===== config.mk =====
export PLATFORM = ihp-sg13g2
export DESIGN_NAME = spike_cnt_binner_flat
export DESIGN_NICKNAME = d
export VERILOG_FILES = /design/src/rtl/spike_cnt_binner_pkg.sv /design/src/rtl/spike_cnt_binner_if.sv /design/src/rtl/spike_cnt_binner_popcount.sv /design/src/rtl/spike_cnt_binner.sv /design/src/flat_wrapper.sv
export SDC_FILE = /design/constraint.sdc
export NUM_CORES = 1
export LEC_CHECK = 0
export BUFFER_PORTS_ARGS = -buffer_cell sg13g2_buf_1
export CELL_PAD_IN_SITES_DETAIL_PLACEMENT = 0
export CELL_PAD_IN_SITES_GLOBAL_PLACEMENT = 1
export CORE_MARGIN = 20
export CORE_UTILIZATION = 42
export DETAILED_ROUTE_END_ITERATION = 8
export PLACE_DENSITY = 0.74
export SLEW_MARGIN = 30
export SYNTH_ARGS = -nofsm -noshare
export SYNTH_HDL_FRONTEND = slang
export SYNTH_HIERARCHICAL = 1
export SYNTH_SLANG_ARGS = --single-unit

===== constraint.sdc =====
create_clock -name clk -period 5.5 [get_ports clk]
set_input_delay 1.1 -clock clk [delete_from_list [all_inputs] [get_ports clk]]
set_output_delay 1.1 -clock clk [all_outputs]
set_load 0.02 [all_outputs]

===== src/rtl/spike_cnt_binner_pkg.sv =====
`default_nettype none
// ============================================================================
// Module      : spike_cnt_binner_pkg
// Description : Shared constants and helpers for the spike count binner.
//               Holds the default pool size and count width, the popcount
//               width function and the saturation ceiling constant.
// Config      : SPIKE_CNT_SAT_EN selects saturating vs. wrapping counts
//               (consumed by spike_cnt_binner).
// Revision    : 1.0 - initial release
// ============================================================================
package spike_cnt_binner_pkg;

  // Default pool size and count width (32-bit int input of the muscle model).
  localparam int NEURONS_DEF = 128;
  localparam int CNT_W_DEF   = 32;

  // Saturation ceiling for the default 32-bit count: the largest positive
  // signed value, so the downstream int_to_float never sees a negative.
  localparam logic [CNT_W_DEF-1:0] SAT_CEIL_DEF = 32'h7FFF_FFFF;

  // Width needed to hold a popcount of n bits: values 0..n inclusive.
  function automatic int pc_width(input int n);
    return $clog2(n + 1);
  endfunction

endpackage : spike_cnt_binner_pkg
`default_nettype wire


===== src/rtl/spike_cnt_binner_if.sv =====
`default_nettype none
// ============================================================================
// Module      : spike_cnt_binner_if
// Description : Spike input / count output bundle of the spike count binner.
// Ports       : i_spike_vec [NEURONS] - one spike bit per motoneuron
//               i_en                  - count enable
//               i_step                - window-close strobe
//               o_spike_cnt [CNT_W]   - count of the last closed window
//               o_cnt_valid           - one-cycle pulse on count update
//               o_ovf                 - last closed window overflowed
// Modports    : master drives spikes/strobe, slave (the binner) drives counts.
// Revision    : 1.0 - initial release
// ============================================================================
interface spike_cnt_binner_if
  import spike_cnt_binner_pkg::*;
#(
  parameter int NEURONS = NEURONS_DEF,
  parameter int CNT_W   = CNT_W_DEF
);

  logic [NEURONS-1:0] i_spike_vec;
  logic               i_en;
  logic               i_step;
  logic [CNT_W-1:0]   o_spike_cnt;
  logic               o_cnt_valid;
  logic               o_ovf;

  modport master (
    output i_spike_vec,
    output i_en,
    output i_step,
    input  o_spike_cnt,
    input  o_cnt_valid,
    input  o_ovf
  );

  modport slave (
    input  i_spike_vec,
    input  i_en,
    input  i_step,
    output o_spike_cnt,
    output o_cnt_valid,
    output o_ovf
  );

endinterface : spike_cnt_binner_if
`default_nettype wire


===== src/rtl/spike_cnt_binner_popcount.sv =====
`default_nettype none
// ============================================================================
// Module      : spike_popcount
// Description : Combinational binary adder tree counting the ones in a spike
//               vector. The vector is padded with zeros up to a power of two
//               so every tree level halves cleanly.
// Ports       : spike_vec [NEURONS] - input bits
//               cnt [PC_W]          - number of ones in spike_vec
// Revision    : 1.0 - initial release
// ============================================================================
module spike_popcount
  import spike_cnt_binner_pkg::*;
#(
  parameter int NEURONS = NEURONS_DEF,
  parameter int PC_W    = pc_width(NEURONS)
) (
  input  wire logic [NEURONS-1:0] spike_vec,
  output logic      [PC_W-1:0]    cnt
);

  localparam int LEVELS = (NEURONS > 1) ? $clog2(NEURONS) : 0;
  localparam int LEAVES = 1 << LEVELS;

  // Level 0 holds the (padded) leaves; level l holds LEAVES>>l partial sums.
  // Partial sums never exceed NEURONS, so PC_W bits suffice at every level.
  for (genvar l = 0; l <= LEVELS; l++) begin : g_lvl
    localparam int NODES = LEAVES >> l;
    logic [PC_W-1:0] sum [NODES];

    for (genvar j = 0; j < NODES; j++) begin : g_node
      if (l == 0) begin : g_leaf
        if (j < NEURONS) begin : g_bit
          assign sum[j] = PC_W'(spike_vec[j]);
        end else begin : g_pad
          assign sum[j] = '0;
        end
      end else begin : g_add
        assign sum[j] = g_lvl[l-1].sum[2*j] + g_lvl[l-1].sum[2*j+1];
      end
    end
  end

  assign cnt = g_lvl[LEVELS].sum[0];

endmodule : spike_popcount
`default_nettype wire


===== src/rtl/spike_cnt_binner.sv =====
`default_nettype none
// ============================================================================
// Module      : spike_cnt_binner
// Description : Counts motoneuron spikes over one simulation step and presents
//               the per-step total to the muscle model. Two stages:
//                 1) registered popcount of the gated spike vector + strobe
//                 2) window accumulator; a delayed strobe closes the window,
//                    publishes acc + current popcount and restarts from 0.
// Ports       : clk   - system clock, rising edge
//               reset - asynchronous, active-low reset
//               bus   - spike_cnt_binner_if.slave (spikes in, counts out)
// Config      : SPIKE_CNT_SAT_EN defined   -> counts saturate at
//                                             2^(CNT_W-1)-1, o_ovf = clamped
//               SPIKE_CNT_SAT_EN undefined -> counts wrap modulo 2^CNT_W,
//                                             o_ovf = carry out
// Revision    : 1.0 - initial release
// ============================================================================
module spike_cnt_binner
  import spike_cnt_binner_pkg::*;
#(
  parameter int NEURONS = NEURONS_DEF,
  parameter int CNT_W   = CNT_W_DEF
) (
  input  wire logic              clk,
  input  wire logic              reset,
  spike_cnt_binner_if.slave      bus
);

  localparam int PC_W = pc_width(NEURONS);

  // --------------------------------------------------------------------------
  // Stage 1: popcount, gated by the enable, registered with the strobe
  // --------------------------------------------------------------------------
  logic [PC_W-1:0] w_pc;
  logic [PC_W-1:0] r_pc;
  logic            r_step;

  spike_popcount #(
    .NEURONS (NEURONS),
    .PC_W    (PC_W)
  ) u_popcount (
    .spike_vec (bus.i_spike_vec),
    .cnt       (w_pc)
  );

  always_ff @(posedge clk or negedge reset) begin
    if (!reset) begin
      r_pc   <= '0;
      r_step <= 1'b0;
    end else begin
      r_pc   <= bus.i_en ? w_pc : '0;
      r_step <= bus.i_step;
    end
  end

  // --------------------------------------------------------------------------
  // Stage 2: accumulate; the add is one bit wider to expose the carry
  // --------------------------------------------------------------------------
  logic [CNT_W-1:0] r_acc;
  logic             r_ovf_acc;
  logic [CNT_W-1:0] r_spike_cnt;
  logic             r_cnt_valid;
  logic             r_ovf;

  logic [CNT_W-1:0] w_pc_ext;
  logic [CNT_W:0]   w_sum;
  logic [CNT_W-1:0] w_next;
  logic             w_over;

  assign w_pc_ext = CNT_W'(r_pc);
  assign w_sum    = {1'b0, r_acc} + {1'b0, w_pc_ext};

`ifdef SPIKE_CNT_SAT_EN
  // Largest positive signed value of CNT_W bits.
  localparam logic [CNT_W-1:0] SAT_CEIL = {1'b0, {(CNT_W-1){1'b1}}};

  // The accumulator never exceeds SAT_CEIL, so the wide sum cannot wrap and
  // a plain compare detects every clamp.
  assign w_over = (w_sum > {1'b0, SAT_CEIL});
  assign w_next = w_over ? SAT_CEIL : w_sum[CNT_W-1:0];
`else
  assign w_over = w_sum[CNT_W];
  assign w_next = w_sum[CNT_W-1:0];
`endif

  always_ff @(posedge clk or negedge reset) begin
    if (!reset) begin
      r_acc       <= '0;
      r_ovf_acc   <= 1'b0;
      r_spike_cnt <= '0;
      r_cnt_valid <= 1'b0;
      r_ovf       <= 1'b0;
    end else if (r_step) begin
      // Close the window including the strobe cycle's own spikes.
      r_spike_cnt <= w_next;
      r_ovf       <= r_ovf_acc | w_over;
      r_cnt_valid <= 1'b1;
      r_acc       <= '0;
      r_ovf_acc   <= 1'b0;
    end else begin
      r_acc       <= w_next;
      r_ovf_acc   <= r_ovf_acc | w_over;
      r_cnt_valid <= 1'b0;
    end
  end

  assign bus.o_spike_cnt = r_spike_cnt;
  assign bus.o_cnt_valid = r_cnt_valid;
  assign bus.o_ovf       = r_ovf;

endmodule : spike_cnt_binner
`default_nettype wire

===== src/flat_wrapper.sv =====
// flat-port wrapper written by rule: the top's interface ports become plain ports
module spike_cnt_binner_flat import spike_cnt_binner_pkg::*;
#(
  parameter int NEURONS = NEURONS_DEF,
  parameter int CNT_W   = CNT_W_DEF
)
  (clk, reset, bus_i_spike_vec, bus_i_en, bus_i_step, bus_o_spike_cnt, bus_o_cnt_valid, bus_o_ovf);
  spike_cnt_binner_if #(.NEURONS(NEURONS), .CNT_W(CNT_W)) bus_i ();
  input  wire logic clk;
  input  wire logic reset;
  input wire logic [$bits(bus_i.i_spike_vec)-1:0] bus_i_spike_vec;
  input wire logic [$bits(bus_i.i_en)-1:0] bus_i_en;
  input wire logic [$bits(bus_i.i_step)-1:0] bus_i_step;
  output wire logic [$bits(bus_i.o_spike_cnt)-1:0] bus_o_spike_cnt;
  output wire logic [$bits(bus_i.o_cnt_valid)-1:0] bus_o_cnt_valid;
  output wire logic [$bits(bus_i.o_ovf)-1:0] bus_o_ovf;
  assign bus_i.i_spike_vec = bus_i_spike_vec;
  assign bus_i.i_en = bus_i_en;
  assign bus_i.i_step = bus_i_step;
  assign bus_o_spike_cnt = bus_i.o_spike_cnt;
  assign bus_o_cnt_valid = bus_i.o_cnt_valid;
  assign bus_o_ovf = bus_i.o_ovf;
  spike_cnt_binner #(.NEURONS(NEURONS), .CNT_W(CNT_W)) u_core (.clk(clk), .reset(reset), .bus(bus_i));
endmodule

; Word-level counts from Yosys, hierarchy flattened
; Index checks and enable logic that the tools add are counted.
[classes]
n_addsub = 128
n_mux = 4
bitwise_logic = 1
[op_table]
columns = cell, n
row1 = 1-bit by 1-bit adder with 2-bit output, 64
row2 = 2-bit by 2-bit adder with 3-bit output, 32
row3 = 3-bit by 3-bit adder with 4-bit output, 16
row4 = 4-bit by 4-bit adder with 5-bit output, 8
row5 = 32-bit by 8-bit adder with 33-bit output, 1
row6 = 32-bit two-way mux, 1
row7 = 5-bit by 5-bit adder with 6-bit output, 4
row8 = 6-bit by 6-bit adder with 7-bit output, 2
row9 = 7-bit by 7-bit adder with 8-bit output, 1
row10 = 8-bit two-way mux, 1
row11 = 1-bit two-way mux, 2
row12 = 1-bit OR, 1
[word_totals]
word_cells = 140
reg_bits = 76
inputBits = 132

; Depth between registers and ports, before layout
; Gate-level depths: netlist (run 1).
[logic_depth]
ltp_word = 8
ltp_mapped = 30

; Cells and area by module
; The synthesis (run 1) kept the hierarchy.
[modules_own_cells]
columns = module, area_each_um2, seq_area_each_um2, n_inst, cells_each
row1 = spike_popcount, 11916.2, 0.0, 1, 1145
row2 = spike_cnt_binner, 8178.7, 3723.1, 1, 509

; Least setup slack after synthesis (run 1)
; Ideal clock, no wire load.
[synth_timing]
path_type = input to register
from = input port bus_i_spike_vec[89]
to = register u_core.r_pc[6]
setup_slack_ns = 0.380
t_arrival_ns = 5.004
path_stages = 26
path_buffers = 2
path_cell_list = xor2_1 -> xnor2_1 -> xor2_1 -> buf_8 -> xnor2_1 -> xnor2_1 -> xnor2_1 -> o21ai_1 -> nand2_2 -> xnor2_1 -> xnor2_1 -> mux2_2 -> o21ai_1 -> nor4_2 -> nor3_2 -> xnor2_1 -> xnor2_1 -> xnor2_1 -> or3_2 -> a21oi_2 -> nand3b_1 -> buf_4 -> a22oi_1 -> o21ai_1 -> and4_1 -> and2_1
[synth_via]
elab_chain_cells = 8
[synth_lines]
columns = item, line
row1 = "start, declared", flat_wrapper.sv:11  ; input wire logic [$bits(bus_i.i_spike_vec)-1:0] bus_i_spike_vec;
row2 = 1-bit by 1-bit adder with 2-bit output, spike_cnt_binner_popcount.sv:38  ; assign sum[j] = g_lvl[l-1].sum[2*j] + g_lvl[l-1].sum[2*j+1];
row3 = 2-bit by 2-bit adder with 3-bit output, spike_cnt_binner_popcount.sv:38
row4 = 3-bit by 3-bit adder with 4-bit output, spike_cnt_binner_popcount.sv:38
row5 = 4-bit by 4-bit adder with 5-bit output, spike_cnt_binner_popcount.sv:38
row6 = 5-bit by 5-bit adder with 6-bit output, spike_cnt_binner_popcount.sv:38
row7 = 6-bit by 6-bit adder with 7-bit output, spike_cnt_binner_popcount.sv:38
row8 = 7-bit by 7-bit adder with 8-bit output, spike_cnt_binner_popcount.sv:38
row9 = via u_core.w_pc[6], spike_cnt_binner.sv:34  ; logic [PC_W-1:0] w_pc;
row10 = 8-bit two-way mux, spike_cnt_binner.sv:51  ; r_pc <= bus.i_en ? w_pc : '0;
row11 = "end signal, assigned", spike_cnt_binner.sv:51
row12 = "end, declared", spike_cnt_binner.sv:35  ; logic [PC_W-1:0] r_pc;
; The timed path passes the listed nets, and every way through them passes these cells.
; A chain may end at the register's enable or synchronous reset.

; Worst setup path after layout (run 1)
[layout_timing]
from = input port bus_i_spike_vec[77]
to = register u_core.r_pc[6]
; Same word-level chain as after synthesis.

==> out/metrics.cfg, run 1 <==
[floorplanning]
rows=57
core-area_um2=47100
pin_count=166
die_w_um=259
dieArea_um2=66900
n_tap_cell=0
die-height_um=259
initial_core_util_pct=42.7

[synth]
synth-seq-cells=76
synth_top_flop_cell=dfrbpq_1
avgSynthCellArea_um2=12.2
synth.area.top_cells=dfrbpq_1 19%, xnor2_1 15%, o21ai_1 6.4%
yosysMostFrequentCell=xnor2_1
netlist.area_leader.share_pct=18.5
synth_common_cells=206 x xnor2_1, 155 x nand2_1, 144 x nor2_1, 141 x o21ai_1, 112 x a21oi_1
ys_seq_area_share_pct=18.5
synth_fp_nets=1786
yosysTopAreaCell=dfrbpq_1
ys_types=40
syn_inst=1654
ys_warn_count=5
syn-cell-area_um2=20100

[hold_path]
hp-class=flop to flop
min_from=u_core/bus.o_spike_cnt[3]

[global_route]
metal2_usage_pct=20.2
grt_antenna_before_repair=0
metal3_usage_pct=12.6
use_metal4_pct=0
top_usage_layer=Metal2
track_usage_pct=8.02
grt_pass1_vias=11158
grt_max_degree=17
grt_pass1_wl_um=66000
gr-total-overflow=0

[critical_path]
worstPathArrival_ps=5260
crit_path_start=bus_i_spike_vec[77]
cp_slowest_cell=a221oi_1
crit_required_ps=5670
worst_setup_path_end_kind=flop
cp_common_cell=buf_1
reg2reg_slack_ps=3360
critPathBufInv=7
critPathKind=input port to flop
critPathMaxStageDelay_ps=210
crit_path_max_fanout=7
crit_family=simple AND/OR/NAND/NOR gates
timing.rr.start=u_core/r_acc[13]
cp-start-kind=input port

[cts]
path_clk_slew_ps=30
h-tree-depth=4
clock_latency_ps=290
cts_buffer_depth=2
cts_tree=built
clockRootBuffer=buf_8
cts_sinks=76
hold_buffers=0
cts_made_buffers=17

[job]
cap_violations=0

[sta]
setup_violations=0
fin_skew_ps=7.10
fin_hold_ws_ps=286
relSlewSlack_pct=78.8
min_period_ps=5080
final.setup.tns_ps=0
maxSlewViolCount=0
grt_setup_unrepaired=false
worst_slew_pin_slew_ps=531
hold_violations=0
fin_crit_sh_pct=92.4
drv_fanout=1
fmax_mhz=197

[status]
status=complete, but fails checks
violations=fanout limit

[final_layout]
fin_area_um2=21900
final_util_pct=46.5
nNetsFinal=1974
regArea_um2=3720
multi_input_comb_area_um2=15100
diodes=0
syn_to_final_growth_pct=8.79
final_layout_size_suffix_gt1_share_pct=2.98
n_fill_cell=2980

[detailed_routing]
via_per_inst=6.21
num_vias=11448
drt-total-wl_um=41300
drt_iter0_drc=422
remaining_drc_errors=0
drtAntennaViolNets=0
wl_per_cell_um=22.4
first_pass_iters=5

[placement]
hpwlAfterDp_um=35100
place_congestion=0.568
placed_area_um2=20900
port_buffers=165

[logic make-up after synthesis]
logic type	after synthesis	synth area share, %
multiplexers	37	3.36
AND/OR/NAND/NOR	752	33.8
XOR/XNOR	253	18.3
flip-flops	76	18.5
AO/OA/AOI/OAI	377	19.2
buffers and inverters	159	6.78
[flip-flops by register name (all words and copies together), names as in the netlist]
| register | count |
|---|---|
| u_core/bus.o_cnt_valid | 1 |
| u_core/r_acc | 32 |
| u_core/r_step | 1 |
| u_core/bus.o_spike_cnt | 32 |
| u_core/r_pc | 8 |
| u_core/bus.o_ovf | 1 |
| u_core/r_ovf_acc | 1 |
[layout make-up]
cell class / instances / area share, %
multi-input cells: 1419 / 68.9
flip-flops and latches: 76 / 17.0
repair buffers: 279 / 9.36
clock buffers: 17 / 3.43
inverters: 49 / 1.22
clock inverters: 4 / 0.0996
[worst register-to-register path, stage by stage (launching register included)]
cell      delay, ps
dfrbpq_1        250
nand4_1         310
nor2_2          150
and4_2          250
nand4_1         450
buf_1           300
a21oi_2         140
mux2_1          180
[final timing paths]
kind | cells past startpoint | endpoint
worst min-delay path | 2 | u_core/bus.o_spike_cnt[3]
worst max-delay path | 31 | u_core/r_pc[6]
worst max register to register | 7 | u_core/r_acc[31]
worst min register to register | 2 | u_core/bus.o_spike_cnt[3]
min in group asynchronous | 1 | u_core/r_acc[11]
max in group asynchronous | 6 | u_core/bus.o_spike_cnt[8]
[routing by layer]
| metal | wire, um | up-vias |
|---|---|---|
| Metal1 | - | 6208 |
| Metal2 | 22700 | 5073 |
| Metal3 | 17900 | 163 |
| Metal4 | 675 | 4 |
| Metal5 | 27 | - |
[through the flow]
step,std cells,worst slack (ps)
floorplan,1654,380
global placement,1808,43.6
detailed placement,1808,12.1
CTS,1829,304
global route,1844,2.96
finish,1844,419
[timing repair]
item	4_1_cts	5_1_grt
gates resized for setup	0	7
setup buffers	0	15
endpoints found under the setup margin	0	4
[placed cells by master, fill, tap and decap left out, types with 33 or more instances in the layout]
cell / instances
a21oi_1: 111
nand3_1: 104
nor2_1: 144
nand2_1: 155
inv_1: 53
buf_1: 267
a22oi_1: 37
mux2_1: 35
and2_1: 53
nand4_1: 52
or2_1: 33
o21ai_1: 141
a21o_1: 53
dfrbpq_1: 76
xor2_1: 47
nor3_1: 42
xnor2_1: 206
Power of run 1 is left out: the tool's default activity adds up to more than one toggle a clock period on the data nets, which glitch-free logic cannot reach.
==> inputs of run 2 (changes only) <==
--- a/config.mk
+++ b/config.mk
@@ -8,8 +8,10 @@
 export BUFFER_PORTS_ARGS = -buffer_cell sg13g2_buf_1
 export CELL_PAD_IN_SITES_DETAIL_PLACEMENT = 0
 export CELL_PAD_IN_SITES_GLOBAL_PLACEMENT = 1
+export CORE_ASPECT_RATIO = 1.25
 export CORE_MARGIN = 20
 export CORE_UTILIZATION = 42
+export CTS_CLUSTER_DIAMETER = 30
 export DETAILED_ROUTE_END_ITERATION = 8
 export PLACE_DENSITY = 0.74
 export SLEW_MARGIN = 30
==> run 2 against run 1 <==
Effect of this change:
- the run still ends with fanout limit unresolved
- fmax down 0.26%
- clock skew down 3.1 ps
- setup slack worse by 13 ps
- die area up 0.16%
- count of clock-buffer cells in the layout unchanged
- non-clock buffer count down 6
- via count up 0.69%
- worst hold slack worse by 1.8 ps
- critical path depth down 3
- utilization up 0.36 points
==> out/metrics.cfg, run 2 (same netlist as run 1, synthesis figures left out) <==
[final_layout]
final_cell_mix=270 x buf_1, 206 x xnor2_1, 155 x nand2_1, 144 x nor2_1, 141 x o21ai_1
n_fill_cell=2937  ; -1.4%
syn_to_final_growth_pct=8.40
final_layout_size_suffix_gt1_share_pct=2.39  ; -0.59 points
nNetsFinal=1968  ; -0.30%
diodes=0  ; unchanged
final_common_cell=buf_1

[global_route]
gr-total-overflow=0  ; unchanged
grt_max_degree=17  ; unchanged
track_usage_pct=8.08  ; +0.055 points
grt_pass1_wl_um=66300  ; +0.38%
grt_pass1_vias=10857  ; -2.7%
grt_antenna_before_repair=0  ; unchanged

[sta]
drv_fanout=1  ; unchanged
grt_setup_unrepaired=false
worst_slew_pin_slew_ps=369  ; -162 ps
final.setup.tns_ps=0  ; unchanged
fin_skew_ps=4.04  ; -3.06 ps
fin_crit_sh_pct=92.6  ; +0.24 points
fmax_mhz=196  ; -0.26%
relSlewSlack_pct=85.3  ; +6.4 points
maxSlewViolCount=0  ; unchanged
fin_hold_ws_ps=284  ; -1.79 ps
min_period_ps=5090  ; +13.1 ps
hold_violations=0  ; unchanged
setup_violations=0  ; unchanged

[critical_path]
crit_required_ps=5680  ; about the same
critPathMaxStageDelay_ps=260  ; +50 ps
cp_common_cell=xnor2_1
reg2reg_slack_ps=3310  ; -50 ps
endpoint=u_core/r_pc[6]
worstPathArrival_ps=5270  ; about the same
cp_slowest_cell=nor4_1
reg2reg_depth=9  ; +2
worst_setup_path_end_kind=flop
crit_path_max_fanout=8  ; +1
critPathKind=input port to flop
timing.rr.start=u_core/r_acc[13]
cp-start-kind=input port
reg2reg_to=u_core/r_acc[27]
crit_path_start=bus_i_spike_vec[71]

[status]
status=complete, but fails checks
violations=fanout limit

[floorplanning]
die_w_um=236  ; -8.9%
rows=63  ; +11%
pin_count=166  ; unchanged
n_tap_cell=0  ; unchanged
core-area_um2=46500  ; -1.1%
dieArea_um2=67100  ; +0.16%
die-height_um=285  ; +10%
initial_core_util_pct=43.2  ; +0.49 points

[detailed_routing]
wl_per_cell_um=22.8  ; +1.5%
via_per_inst=6.27  ; +1.0%
drtAntennaViolNets=0  ; unchanged
remaining_drc_errors=0  ; unchanged
num_vias=11527  ; +0.69%
drt_iter0_drc=545  ; +29%
first_pass_iters=5  ; unchanged
drt-total-wl_um=41800  ; +1.2%

[cts]
clock_latency_ps=290  ; about the same
cts_tree=built
path_clk_slew_ps=30  ; about the same
h-tree-depth=4  ; unchanged
cts_buffer_depth=2  ; unchanged
cts_made_buffers=17  ; unchanged
clockRootBuffer=buf_8
cts_sinks=76  ; unchanged

[hold_path]
hp-class=flop to flop
min_from=u_core/bus.o_spike_cnt[4]

[placement]
port_buffers=165  ; unchanged
hpwlAfterDp_um=35600  ; +1.4%
place_congestion=0.560  ; -1.4%

[job]
cap_violations=0  ; unchanged

-- run 2: worst max-delay path: cells and delay by family --
| family | cells | cell delay (ps) |
|---|---|---|
| buffers and inverters | 4 | 550 |
| AND/OR/NAND/NOR | 10 | 1390 |
| AO/OA/AOI/OAI | 5 | 560 |
| multiplexers | 1 | 230 |
| XOR/XNOR | 8 | 1430 |
-- run 2: worst min-delay path by stage --
stage	cells past startpoint	to
after floorplan	0	u_core/bus.o_cnt_valid
after global placement	2	u_core/bus.o_spike_cnt[1]
after detailed placement	2	u_core/bus.o_spike_cnt[4]
after CTS	2	u_core/bus.o_spike_cnt[4]
after global routing	2	u_core/bus.o_spike_cnt[4]
final	2	u_core/bus.o_spike_cnt[4]
-- run 2: per-stage QoR --
step                utilization [%]  cell area, um^2  setup WS [ps]  std cells
global placement               45.0            20900            169       1810
finish                         46.8            21800            406       1838
floorplan                         -            20100            380       1654
CTS                            46.7            21700            415       1831
global route                   46.8            21800           6.89       1838
detailed placement             45.0            20900            106       1810
-- run 2: cell type report --
class	count	area [um^2]	share of cell area, %
sequential	76	3720	17.1
timing repair buffer	273	1990	9.12
inverter	49	267	1.22
clock inverter	4	21.8	0.0999
clock buffer	17	749	3.44
multi-input combinational	1419	15000	69.0
-- run 2: per-layer routing --
layer | vias to the layer above | track usage, % | wire, um | share of wire [%]
Metal5 | - | 0 | 7 | 0.017
Metal4 | 4 | 0.0452 | 1110 | 2.6
Metal3 | 206 | 11.3 | 16400 | 39
Metal2 | 5114 | 22.1 | 24300 | 58
Metal1 | 6203 | - | - | -
-- run 2: timing repair --
item / 4_1_cts / 5_1_grt
endpoints found under the setup margin: 0 / 4
setup buffers: 0 / 7
hold buffers: 0 / 0
gates resized for setup: 0 / 3
Power of run 2 is left out for the same reason.
==> inputs of run 3 (changes only) <==
--- a/config.mk
+++ b/config.mk
@@ -11,8 +11,10 @@
 export CORE_ASPECT_RATIO = 1.25
 export CORE_MARGIN = 20
 export CORE_UTILIZATION = 42
+export CTS_BUF_LIST = sg13g2_buf_4 sg13g2_buf_8
 export CTS_CLUSTER_DIAMETER = 30
 export DETAILED_ROUTE_END_ITERATION = 8
+export MAX_ROUTING_LAYER = Metal4
 export PLACE_DENSITY = 0.74
 export SLEW_MARGIN = 30
 export SYNTH_ARGS = -nofsm -noshare
==> run 3 against run 2 <==
Effect of this change:
- global-route usage grew 3.1 points
- largest cell class unchanged
- first-iteration DRC count fell by 4.4%
- non-clock buffer count rose by 4
- highest routed layer is now Metal4
- count of clock-buffer cells in the layout unchanged
- the run still ends with fanout limit unresolved
- via count barely moved
- clock skew grew 1.6 ps
- sequential cell count did not move
==> out/metrics.cfg, run 3 (same netlist as run 1, synthesis figures left out) <==
[sta]
worst_slew_pin_slew_ps=372  ; +2.78 ps
fin_skew_ps=5.60  ; +1.56 ps
drv_fanout=1  ; unchanged
hold_violations=0  ; unchanged
relSlewSlack_pct=85.2  ; -0.11 points
fin_crit_sh_pct=93.1  ; +0.45 points
setup_violations=0  ; unchanged
maxSlewViolCount=0  ; unchanged
fmax_mhz=195  ; -0.48%
min_period_ps=5120  ; +24.6 ps

[critical_path]
worst_setup_path_end_kind=flop
crit_required_ps=5610  ; -70 ps
crit_cells=28  ; unchanged
cp-start-kind=input port
critPathBufInv=4  ; unchanged
crit_path_max_fanout=8  ; unchanged
worstPathArrival_ps=5230  ; -40 ps
cp_slowest_cell=nor4_1
crit_family=XOR/XNOR gates
cp_common_cell=xnor2_1
critPathKind=input port to flop
reg2reg_depth=9  ; unchanged
critPathMaxStageDelay_ps=250  ; about the same

[global_route]
grt_max_degree=17  ; unchanged
grt_antenna_before_repair=0  ; unchanged
grt_pass1_wl_um=66300  ; about the same
track_usage_pct=11.1  ; +3.1 points
grt_pass1_vias=10922  ; +0.60%
gr-total-overflow=0  ; unchanged

[floorplanning]
n_tap_cell=0  ; unchanged
die-height_um=285  ; unchanged
dieArea_um2=67100  ; unchanged
rows=63  ; unchanged
core-area_um2=46500  ; unchanged
initial_core_util_pct=43.2  ; unchanged
die_w_um=236  ; unchanged
pin_count=166  ; unchanged

[detailed_routing]
top_layer=Metal4
wl_metal3_um=16400  ; about the same
wl_per_cell_um=22.7  ; -0.26%
via_per_inst=6.26  ; -0.16%
drtAntennaViolNets=0  ; unchanged
remaining_drc_errors=0  ; unchanged
drt_iter0_drc=521  ; -4.4%
wl_metal4_um=1210  ; +9.8%
drt-metal2-wl_um=24200  ; -0.47%
first_pass_iters=5  ; unchanged
drt-total-wl_um=41800  ; about the same
num_vias=11534  ; +0.061%

[final_layout]
nNetsFinal=1972  ; +0.20%
diodes=0  ; unchanged
n_fill_cell=2967  ; +1.0%
final_cell_mix=272 x buf_1, 206 x xnor2_1, 155 x nand2_1, 144 x nor2_1, 141 x o21ai_1
final_cells=1842  ; +0.22%
final_common_cell=buf_1
syn_to_final_growth_pct=7.12
final_layout_size_suffix_gt1_share_pct=2.77  ; +0.37 points

[placement]
hpwlAfterDp_um=35600  ; unchanged
place_congestion=0.699  ; +25%
port_buffers=165  ; unchanged
dp_cells=1810  ; unchanged

[cts]
cts_sinks=76  ; unchanged
cts_tree=built
cts_made_buffers=17  ; unchanged
path_clk_slew_ps=30  ; about the same
cts_buffer_depth=2  ; unchanged
clock_latency_ps=230  ; -60 ps
clockRootBuffer=buf_8
h-tree-depth=4  ; unchanged

[status]
status=complete, but fails checks
violations=fanout limit

[job]
cap_violations=0  ; unchanged

[hold_path]
hold_depth=2  ; unchanged
hp-class=flop to flop

[run 3: cell types whose count changed in the layout (fill, tap and decap cells not counted), sizes merged]
| cell | before | now |
|---|---|---|
| buf | 290 | 294 |
[run 3: timing repair]
item | in CTS | in global routing
setup buffers | 0 | 11
resized for setup | 0 | 8
hold buffers | 0 | 0
setup endpoints to repair | 0 | 4
[run 3: path summary, 6_finish.rpt]
kind	start	endpoint	slack [ps]
max in group asynchronous	reset	u_core/bus.o_cnt_valid	3600
hold / removal	u_core/bus.o_spike_cnt[4]	u_core/bus.o_spike_cnt[4]	280
setup / recovery	bus_i_spike_vec[71]	u_core/r_pc[6]	380
setup reg to reg	u_core/r_acc[13]	u_core/r_acc[27]	3330
min in group asynchronous	reset	u_core/bus.o_spike_cnt[27]	1190
hold reg to reg	u_core/bus.o_spike_cnt[4]	u_core/bus.o_spike_cnt[4]	280
[run 3: worst register-to-register path, stage by stage, from the launching register on]
cell and delay [ps]:
dfrbpq_1 240, nand4_1 290, nor2_2 150, and4_2 240, nand4_1 310, buf_1 220, buf_1 180, buf_1 170
a21oi_2 90, mux2_1 170
[run 3: layout make-up]
cell class,count,area (um^2),area share [%]
Inverter,49,267,1.24
Timing Repair Buffer,277,2040,9.47
Multi-Input combinational cell,1419,15100,70.0
Sequential cell,76,3720,17.3
Clock buffer,17,401,1.86
Clock inverter,4,21.8,0.101
[run 3: per-stage QoR]
| step | setup slack, ps | hold slack [ps] | setup TNS [ps] | utilization [%] | instance area (um^2) |
|---|---|---|---|---|---|
| detailed placement | 106 | 279 | 0 | 45.0 | 20900 |
| floorplan | 380 | 191 | 0 | - | 20100 |
| finish | 381 | 284 | 0 | 46.3 | 21500 |
| global route | -35.5 | 298 | -69.8 | 46.3 | 21500 |
| global placement | 169 | 276 | 0 | 45.0 | 20900 |
| CTS | 345 | 289 | 0 | 45.9 | 21400 |
[run 3: per-layer routing]
metal | up-vias | track usage (%)
Metal1 | 6210 | -
Metal2 | 5088 | 22.2
Metal3 | 236 | 11.2
Metal5 | - | -
Metal4 | 0 | 0.0323
Power of run 3 is left out for the same reason.
